`config.mk`:
```
export PLATFORM = asap7
export DESIGN_NAME = reg_write_arbiter
export DESIGN_NICKNAME = d
export VERILOG_FILES = /design/src/rtl/reg_write_arbiter_pkg.sv /design/src/rtl/reg_write_arbiter_rr_arbiter2.sv /design/src/rtl/reg_write_arbiter.sv
export SDC_FILE = /design/constraint.sdc
export NUM_CORES = 1
export LEC_CHECK = 0
export BUFFER_PORTS_ARGS = -buffer_cell BUFx2_ASAP7_75t_R
export CAP_MARGIN = 20
export CORE_MARGIN = 2.5
export CORE_UTILIZATION = 51
export CORNER = TC
export DETAILED_ROUTE_END_ITERATION = 10
export PLACE_DENSITY_LB_ADDON = 0.08
export SYNTH_ARGS = -nofsm -noshare
export SYNTH_HDL_FRONTEND = slang
export SYNTH_SLANG_ARGS = --single-unit
```
`constraint.sdc`:
```
# times in ps, capacitances in fF
create_clock -name clk -period 540 [get_ports clk]
set_clock_uncertainty 5 [all_clocks]
set_input_delay 0 -clock clk [delete_from_list [all_inputs] [get_ports clk]]
set_output_delay 0 -clock clk [all_outputs]
set_load 2 [all_outputs]
```
`src/rtl/reg_write_arbiter_pkg.sv`:
```
// Shared constants and types for the register-file write arbiter.
// Holds default widths, the hard-wired zero register index and the requester id enum.
package reg_write_arbiter_pkg;

    localparam int WORD_LEN_DEFAULT  = 32;
    localparam int ADDR_BITS_DEFAULT = 5;
    localparam int ZERO_REG          = 0;

    typedef enum logic {
        REQ0 = 1'b0,
        REQ1 = 1'b1
    } reqId_t;

endpackage

```
`src/rtl/reg_write_arbiter_rr_arbiter2.sv`:
```
// Two-way round-robin grant select: purely combinational, one-hot or zero output.
// A lone requester always wins; on contention the side not granted last time wins.
module rr_arbiter2
    import reg_write_arbiter_pkg::*;
(
    input  logic [1:0] req,
    input  reqId_t     lastGnt,
    input  logic       hold,
    output logic [1:0] gnt
);

    always_comb begin
        // NOTE: default assigned first so no path leaves gnt unassigned, which would infer a latch.
        gnt = 2'b00;
        if (!hold) begin
            case (req)
                2'b01:   gnt = 2'b01;
                2'b10:   gnt = 2'b10;
                2'b11:   gnt = (lastGnt == REQ0) ? 2'b10 : 2'b01;
                default: gnt = 2'b00;
            endcase
        end
    end

endmodule

```
`src/rtl/reg_write_arbiter.sv`:
```
// Arbitrates two register-file write requesters onto one registered write port.
// Optional read-after-write forwarding is enabled with macro REG_WRITE_ARBITER_FWD_EN.
module reg_write_arbiter
    import reg_write_arbiter_pkg::*;
#(
    parameter int WordLen  = WORD_LEN_DEFAULT,
    parameter int AddrBits = ADDR_BITS_DEFAULT
) (
    input  logic                clk,
    input  logic                rst,
    input  logic                hold,
    input  logic                req0,
    input  logic                req1,
    input  logic [AddrBits-1:0] addr0,
    input  logic [AddrBits-1:0] addr1,
    input  logic [WordLen-1:0]  data0,
    input  logic [WordLen-1:0]  data1,
`ifdef REG_WRITE_ARBITER_FWD_EN
    input  logic [AddrBits-1:0] rdAddr1,
    input  logic [AddrBits-1:0] rdAddr2,
    input  logic [WordLen-1:0]  rfData1,
    input  logic [WordLen-1:0]  rfData2,
    output logic [WordLen-1:0]  fwdData1,
    output logic [WordLen-1:0]  fwdData2,
`endif
    output logic                gnt0,
    output logic                gnt1,
    output logic                regWrite,
    output logic [AddrBits-1:0] writeRegister,
    output logic [WordLen-1:0]  writeData
);

    localparam logic [AddrBits-1:0] ZeroIdx = AddrBits'(ZERO_REG);

    logic [1:0] gnt;
    reqId_t     lastGnt;

    // Reset suppresses grants so nothing is accepted during the reset cycle.
    rr_arbiter2 u_rrArbiter2 (
        .req     ({req1, req0}),
        .lastGnt (lastGnt),
        .hold    (hold | rst),
        .gnt     (gnt)
    );

    assign gnt0 = gnt[0];
    assign gnt1 = gnt[1];

    // NOTE: non-blocking assignments keep every flop sampling pre-edge values regardless of statement order.
    always_ff @(posedge clk) begin
        if (rst) begin
            regWrite      <= 1'b0;
            writeRegister <= '0;
            writeData     <= '0;
            lastGnt       <= REQ1;
        end else begin
            regWrite <= 1'b0;
            if (gnt[0]) begin
                regWrite      <= (addr0 != ZeroIdx);
                writeRegister <= addr0;
                writeData     <= data0;
                lastGnt       <= REQ0;
            end else if (gnt[1]) begin
                regWrite      <= (addr1 != ZeroIdx);
                writeRegister <= addr1;
                writeData     <= data1;
                lastGnt       <= REQ1;
            end
        end
    end

`ifdef REG_WRITE_ARBITER_FWD_EN
    // Bypass the write in flight so a same-cycle read sees it; register 0 is never forwarded.
    assign fwdData1 = (regWrite && (rdAddr1 == writeRegister) && (rdAddr1 != ZeroIdx))
                      ? writeData : rfData1;
    assign fwdData2 = (regWrite && (rdAddr2 == writeRegister) && (rdAddr2 != ZeroIdx))
                      ? writeData : rfData2;
`endif

endmodule
```
==> results of run 1 <==
sequential cells by signal, indices dropped and copies added, names as in the netlist:
register / flops
writeRegister: 5
regWrite: 1
writeData: 32
lastGnt: 1
worst min-delay path by stage:
stage	from	cells past startpoint	slack [ps]	to
2_1_floorplan	addr0[0]	2	20	writeRegister[0]
3_3_place_gp	addr0[0]	3	40	writeRegister[0]
3_5_place_dp	addr0[0]	3	40	writeRegister[0]
4_1_cts	addr0[4]	4	0.02	writeRegister[4]
5_1_grt	addr0[1]	4	-0.01	writeRegister[1]
6_report	addr0[1]	4	3	writeRegister[1]
power by group through the flow:
stage	registers, uW	logic, uW	clock network (uW)
floorplan	99.5	33.4	0
finish	96.2	61.0	48.3
CTS	96.2	60.4	48.6
global route	96.6	64.2	51.1
global placement	99.8	49.8	0
detailed placement	99.9	50.1	0
cells in the mapped netlist:
master and n:
OA211x2 37, OA21x2 3, BUFx2 18, AO21x1 37, BUFx6f 6, AO32x1 1
NOR2x1 2, INVx1 40, AOI211x1 1, INVx2 1, NAND2x1 38, OR5x1 2
AND3x1 36, DFFHQNx1 39, OAI21x1 1
cells by family (layout without fill, tap and decap cells):
family                 count (synthesis)  count (layout)  synth area share
buffers and inverters                 65             247             0.131
AND/OR/NAND/NOR                       78              78             0.226
flip-flops                            39              39             0.373
AO/OA/AOI/OAI                         80              80             0.271
worst register-to-register path, delay by kind of cell, from the launching register on:
family	cells	stage delay (ps)
flops	1	67
compound gates	3	82
buf+inv	3	130
simple gates	1	86
per-stage QoR:
stage               total power [uW]  setup WS (ps)  instance area, um^2  std cells
global placement                 150            194                 38.9        414
CTS                              205            161                 44.8        494
finish                           206            153                 45.1        498
detailed placement               150            189                 38.9        414
global route                     212            134                 45.1        498
floorplan                        133            315                 30.5        262
cell type report:
class | count | area [um^2]
inverter | 41 | 1.81
timing repair buffer | 198 | 14.5
tap | 54 | 1.57
fill | 302 | 10.8
multi-input combinational | 158 | 15.1
clock buffer | 8 | 0.714
sequential | 39 | 11.4
per-layer routing:
metal,vias up,GRT usage,routed length (um)
M6,0,0,0
M4,82,0.0530,146
M3,260,0.122,396
M5,0,0.0508,121
M7,-,0,0
M2,1500,0.121,302
M1,1244,-,-
==> results.md, run 1 <==
* Critical path data arrival time at 382 ps
* Critical Path End Type: primary output
* Slew margin rel. at 0.337
* First-pass GRT wire length at 1440 um
* Per-cell routed wire length at 1.94 um
* Largest net degree at the start of global routing at 41
* Mapped cell area at 30.5 um^2
* Worst path most repeated cell: BUFx3
* Most common cell after layout, fill and taps aside: BUFx2
* Avg Cell Area, Syn at 0.116 um^2
* Reg power frac at 0.468
* Setup crit end: gnt0
* Routability Congestion at 0.532
* Crit share post-route at 0.717
* H-tree depth at 2
* Psw at 57.3 uW
* Via count at 3086
* Yosys top cell area share at 0.373
* Syn Inst Count at 262
* Total of max-cap violations at 0
* Int Pwr at 148 uW
* Setup violations, final at 0
* Layout Nets at 522
* Hpwl dp at 689 um
* # resized after CTS at 0
* Total stage count of the critical path at 6
* Final min period at 387 ps
* Outcome: completed
* Vias in the first global route at 2915
* # rows at 27
* Clock Power Share at 0.235
* Max incr delay on CP at 80 ps
* N_diodes at 0
* CTS tree: built
* Die X at 12.7 um
* Final hold violations at 0
* Total wire length at 966 um
* Post CTS Setup Buffer Count at 0
* Worst path buffer plus inverter count at 4
* Data required time of the critical path at 535 ps
* Reg2Reg Depth at 7
* Leading cell types in the layout, fill and taps excluded: BUFx2, INVx1, DFFHQNx1
* Worst reg2reg setup slack at 159 ps
* Overall global routing resource usage at 0.0694
* DRT Pass-1 Iters at 2
* Sw Share at 0.279
* Clk Latency, worst-skew pair at 52 ps
* CP Launch Type: flop
* Final Core Density at 0.807
* Worst-path clk slew at 33 ps
* Worst R2R Start: lastGnt
* Setup TNS at 0 ps
* Chip Height at 12.7 um
* Share of cells above drive strength 1 at 0.556
* Crit-path max FO at 38
* Slowest-stage cell, CP: NAND2x1
* Clock sink count at 39
* Seq/Total Area, Yosys at 0.373
* HP Class: input port to flop
* Starting Density at 0.546
* Fmax at 2.58 GHz
* Grt total ovfl at 0
* Core footprint at 55.9 um^2
* Area grow syn2layout at 47.8%
* RR Endpoint: writeData[9]
* CTS Buf Count at 5
* Worst Max-Slew Pin Slew at 212 ps
* DRT antenna net count at 0
* Worst setup path class: flop to primary output
* Synth area leaders: DFFHQNx1, OA211x2, NAND2x1, AO21x1, AND3x1
* Net Count, Synth at 341
* PortBufs at 118
* Max Slew Vio Count at 0
* Max Buffers Root-to-Sink at 2
* Worst IR Drop VDD at 1.65 mV
* Yosys warns at 1
* CP Cell Sequence: AOI211x1, BUFx3, NAND2x1, BUFx3, INVx2, BUFx2
* Unique masters post-synth at 15
* Die Area at 162 um^2
* LEAKAGE at 0.0393 uW
* RSZ-0062 raised after global routing: no
* Hold_buf cts at 72
* # DRC at 0
* I/O pins at 119
* Number of synthesized register bits at 39
* Crit path from: lastGnt
* Root Driver: BUFx2
* Combinational power share at 0.297
* Vias/cell at 6.20
* CP delay by family, top: buffers and inverters
* Initial DRC count at 123
* Power Density at 4560 nW/um^2
* Final hold slack at 3.12 ps
* Synth area leader: DFFHQNx1
Note: power is estimated with default switching activity, not from simulation.
==> inputs of run 2 (changes only) <==
--- a/config.mk
+++ b/config.mk
@@ -8,7 +8,7 @@
 export BUFFER_PORTS_ARGS = -buffer_cell BUFx2_ASAP7_75t_R
 export CAP_MARGIN = 20
 export CORE_MARGIN = 2.5
-export CORE_UTILIZATION = 51
+export CORE_UTILIZATION = 48
 export CORNER = TC
 export DETAILED_ROUTE_END_ITERATION = 10
 export PLACE_DENSITY_LB_ADDON = 0.08
==> constraint.sdc (replaced) <==
# times in ps, capacitances in fF
create_clock -name clk -period 360 [get_ports clk]
set_clock_uncertainty 5 [all_clocks]
set_input_delay 0 -clock clk [delete_from_list [all_inputs] [get_ports clk]]
set_output_delay 0 -clock clk [all_outputs]
set_load 2 [all_outputs]
==> run 2 against run 1 <==
Effect of this change: critical path depth did not move; sequential power grew 50%; worst setup slack worse by 63 ps; critical endpoint is now writeData[10]; largest cell class is now non-clock buffers.
==> results.md, run 2 (synthesis results as in run 1) <==
* Most used routing layer: M3
* Outcome: completed
* CP Launch Type: flop
* M4 wire length at 158 um
* CTS tree: built
* Worst IR Drop VDD at 3.38 mV
* M2 Use GR at 0.125
* Layout Nets at 535
* Critical path data arrival time at 308 ps
* Per-cell routed wire length at 1.95 um
* Biggest regs: writeData x32, writeRegister x5
* Power Density at 7800 nW/um^2
* Root Driver: BUFx2
* PortBufs at 118
* M4 usage at 0.0510
* Die X at 13.0 um
* Vias/cell at 6.12
* Max incr delay on CP at 68 ps
* Routability Congestion at 0.527
* Clk Latency, worst-skew pair at 54 ps
* CTS Buf Count at 5
* Core footprint at 59.6 um^2
* Critical Path End Type: flop
* Die Area at 168 um^2
* DRT antenna net count at 0
* I/O pins at 119
* Initial DRC count at 77
* DRT Pass-1 Iters at 4
* Largest Register: writeData
* Hold path depth at 3
* Multi-input gate area at 15.1 um^2
* Post-place setup slack at 118 ps
* Max Slew Vio Count at 0
* Fmax at 3.70 GHz
* N_diodes at 0
* Register Area at 11.4 um^2
* Total wire length at 1000 um
* Crit-path max FO at 37
* Fillers at 341
* Largest net degree at the start of global routing at 41
* Total of max-cap violations at 0
* # DRC at 0
* Grt total ovfl at 0
* CP Cell Sequence: AOI211x1, BUFx3, AND3x1, AO21x1, BUFx2, OA211x2
* Worst-path clk slew at 38 ps
* Setup TNS at 0 ps
* Share of cells above drive strength 1 at 0.569
* RSZ-0062 raised after global routing: no
* HP Class: input port to flop
* Most common cell after layout, fill and taps aside: BUFx2
* LEAKAGE at 0.0416 uW
* M2 WL at 311 um
* Setup violations, final at 0
* Crit share post-route at 0.751
* Worst setup margin at 89.6 ps
* Overall global routing resource usage at 0.0706
* Data required time of the critical path at 397 ps
* M3 global-route usage at 0.129
* Worst setup path class: flop to flop
* H-tree depth at 2
* Via count at 3141
* Area grow syn2layout at 53.6%
* Starting Density at 0.512
* Slowest-stage cell, CP: DFFHQNx1
* First-pass GRT wire length at 1500 um
* Worst Max-Slew Pin Slew at 212 ps
* Final min period at 270 ps
* M3 WL at 420 um
* Final hold violations at 0
* Clock sink count at 39
* Leading cell types in the layout, fill and taps excluded: BUFx2, INVx1, DFFHQNx1
* Vias in the first global route at 3015
* # rows at 28
* Max Buffers Root-to-Sink at 2
* Max reg flops at 32
* Reg2Reg Depth at 6
* Chip Height at 13.0 um
* Slew margin rel. at 0.336
* Hpwl dp at 703 um
==> run 2: changes by cell type in the layout (fill, tap and decap cells not counted) <==
cell / change
BUFx2: +9
BUFx24: +2
BUFx3: +2
==> run 2: worst paths after layout <==
path / from / slack (ps) / end
hold reg to reg: lastGnt / 73 / lastGnt
setup / recovery: lastGnt / 90 / writeData[10]
hold / removal: req1 / 5 / lastGnt
setup reg to reg: lastGnt / 90 / writeData[10]
==> run 2: worst max-delay path: cells and delay by family, from the launching register on <==
family                 cells  cell delay (ps)
buffers and inverters      2               72
AND/OR/NAND/NOR            1               36
flip-flops                 1               68
AO/OA/AOI/OAI              3               68
==> run 2: cell type report <==
| cell class | count | area share |
|---|---|---|
| Clock buffer | 8 | 0.0308 |
| Inverter | 41 | 0.0386 |
| Multi-Input combinational cell | 158 | 0.323 |
| Sequential cell | 39 | 0.243 |
| Tap cell | 56 | 0.0348 |
| Timing Repair Buffer | 211 | 0.330 |
==> run 2: per-stage QoR <==
step | util | hold WS (ps) | instances | area, um^2 | power, uW
after floorplan | - | 20.3 | 262 | 30.5 | 199
after global placement | 0.656 | 40.2 | 418 | 39.1 | 225
after detailed placement | 0.656 | 40.7 | 418 | 39.1 | 225
after CTS | 0.786 | 2.81 | 513 | 46.9 | 366
after global routing | 0.786 | 1.03 | 513 | 46.9 | 375
final | 0.786 | 4.75 | 513 | 46.9 | 366
==> run 2: timing repair <==
action                    in CTS  in global routing
hold endpoints to repair      38                  0
resized for setup              0                  0
hold buffers                  87                  0
setup buffers                  0                  0
==> run 2: metal layers <==
metal | vias to the layer above | share of wire
M1 | 1270 | -
M2 | 1548 | 0.31
M3 | 248 | 0.42
M4 | 75 | 0.16
M5 | 0 | 0.11
M6 | 0 | 0
M7 | - | 0
==> run 2: power by group <==
| part | internal (uW) | leakage, uW | switching, uW | total (uW) |
|---|---|---|---|---|
| Sequential | 138 | 0.00875 | 6.01 | 144 |
| Clock | 80.7 | 0.00208 | 46.0 | 127 |
| Combinational | 55.2 | 0.0307 | 39.6 | 94.9 |
==> inputs of run 3 (changes only) <==
==> constraint.sdc (replaced) <==
# times in ps, capacitances in fF
create_clock -name clk -period 250 [get_ports clk]
set_clock_uncertainty 5 [all_clocks]
set_input_delay 0 -clock clk [delete_from_list [all_inputs] [get_ports clk]]
set_output_delay 0 -clock clk [all_outputs]
set_load 2 [all_outputs]
==> run 3 against run 2 <==
Effect of this change: worst hold slack got worse by 1.4 ps; sequential power increased by 44%; count of clock-buffer cells in the layout shrank 2; non-clock buffer count decreased by 3; total power is 19% higher; fmax up 11%; utilization is 1.4 points lower; flip-flop and latch count is the same; largest power group unchanged.
==> results.md, run 3 (synthesis results as in run 1) <==
* Outcome: completed
* # DRC at 0
* Worst hold endpoint: lastGnt
* Dpl cell area at 39.3 um^2
* CTS Buf Count at 5
* I/O pins at 119
* Data required time of the critical path at 286 ps
* Worst Max-Slew Pin Slew at 149 ps
* Hpwl dp at 697 um
* Slowest-stage cell, CP: DFFHQNx1
* Layout Cells excl Fill at 510
* RR Endpoint: writeData[13]
* First-pass GRT wire length at 1440 um
* # rows at 28
* Power Density at 9440 nW/um^2
* Design Power at 434 uW
* Critical Path End Type: flop
* CP Launch Type: flop
* Die Area at 168 um^2
* Largest net degree at the start of global routing at 73
* Via count at 3126
* Starting Density at 0.512
* Max reg flops at 32
* Worst path buffer plus inverter count at 2
* Setup violations, final at 0
* Slew margin rel. at 0.533
* RSZ-0062 raised after global routing: yes
* Worst setup margin at 5.67 ps
* Max Slew Vio Count at 0
* Total of max-cap violations at 0
* Overall global routing resource usage at 0.0683
* Largest Register: writeData
* Placed cells at 419
* Critical path data arrival time at 281 ps
* CP delay by family, top: compound AO/OA/AOI/OAI gates
* Post-place setup slack at 21.7 ps
* Worst-path clk slew at 36 ps
* Area grow syn2layout at 50.8%
* Worst hold path startpoint: rst
* Reg2Reg Depth at 6
* CP Cell Sequence: AOI211x1, BUFx6f, AND3x1, AO21x1, BUFx2, OA211x2
* Biggest regs: writeData x32, writeRegister x5
* Chip Height at 13.0 um
* Max Buffers Root-to-Sink at 2
* Final Core Density at 0.772
* LEAKAGE at 0.0405 uW
* Clk Latency, worst-skew pair at 52 ps
* Final min period at 244 ps
* Worst IR Drop VDD at 3.19 mV
* Layout Nets at 532
* Vias/cell at 6.13
* N_diodes at 0
* Per-cell routed wire length at 1.94 um
* Worst reg2reg setup slack at 6 ps
* Crit-path max FO at 37
* Max incr delay on CP at 61 ps
* Hold path depth at 5
* Vias in the first global route at 2862
* HP Class: input port to flop
* Leading cell types in the layout, fill and taps excluded: BUFx2, INVx1, DFFHQNx1
* PortBufs at 118
* CTS tree: built
* Fin area at 46.0 um^2
* DRT antenna net count at 0
* Most common cell after layout, fill and taps aside: BUFx2
* H-tree depth at 2
* Total wire length at 990 um
* Share of cells above drive strength 1 at 0.566
* Final hold violations at 0
* Fmax at 4.09 GHz
* Worst setup path class: flop to flop
* Initial DRC count at 136
* DRT Pass-1 Iters at 4
* Grt total ovfl at 0
* Clock sink count at 39
* Die X at 13.0 um
* Root Driver: BUFx2
* Worst R2R Start: lastGnt
* Routability Congestion at 0.534
* Crit share post-route at 0.977
* Core footprint at 59.6 um^2
run 3: worst max path at each step:
stage	cells past startpoint	slack (ps)	end	from
6_report	6	6	writeData[13]	lastGnt
2_1_floorplan	6	25	writeData[10]	lastGnt
4_1_cts	5	5	gnt0	lastGnt
3_5_place_dp	5	22	writeData[4]	lastGnt
3_3_place_gp	5	25	writeData[4]	lastGnt
5_1_grt	5	-3	gnt0	lastGnt
run 3: power by group:
part	leakage, uW	internal (uW)	switching, uW
Clock	0.000563	27.7	62.0
Sequential	0.00875	199	8.51
Combinational	0.0312	79.9	57.1
run 3: per-layer routing:
layer / track usage / vias to the layer above / share of wire / routed length (um)
M7: 0.00242 / - / 0.0040 / 4
M5: 0.0469 / 4 / 0.12 / 119
M3: 0.122 / 242 / 0.42 / 411
M1: - / 1264 / - / -
M6: 0 / 2 / 0 / 0
M4: 0.0515 / 85 / 0.16 / 157
M2: 0.118 / 1529 / 0.30 / 298
run 3: final cells by class:
type | instances | area [um^2]
clock buffer | 6 | 0.437
clock inverter | 2 | 0.146
fill | 321 | 13.6
inverter | 41 | 1.81
multi-input combinational | 158 | 15.1
sequential | 39 | 11.4
tap | 56 | 1.63
timing repair buffer | 208 | 15.5
run 3: stage by stage:
stage	TNS [ps]	hold slack, ps
global placement	0	39.5
finish	0	3.38
global route	-3.17	0.485
floorplan	0	20.3
detailed placement	0	39.2
CTS	0	0.165
run 3: worst register-to-register path: cells and delay by family, from the launching register on:
family,cells,stage delay (ps)
buffers and inverters,2,57
flip-flops,1,61
AO/OA/AOI/OAI,3,70
AND/OR/NAND/NOR,1,40
run 3: what timing repair did:
action	CTS	global route
hold buffers	79	3
endpoints found under the hold margin	39	3
setup buffers	1	0
resized for setup	1	3
endpoints found under the setup margin	1	11
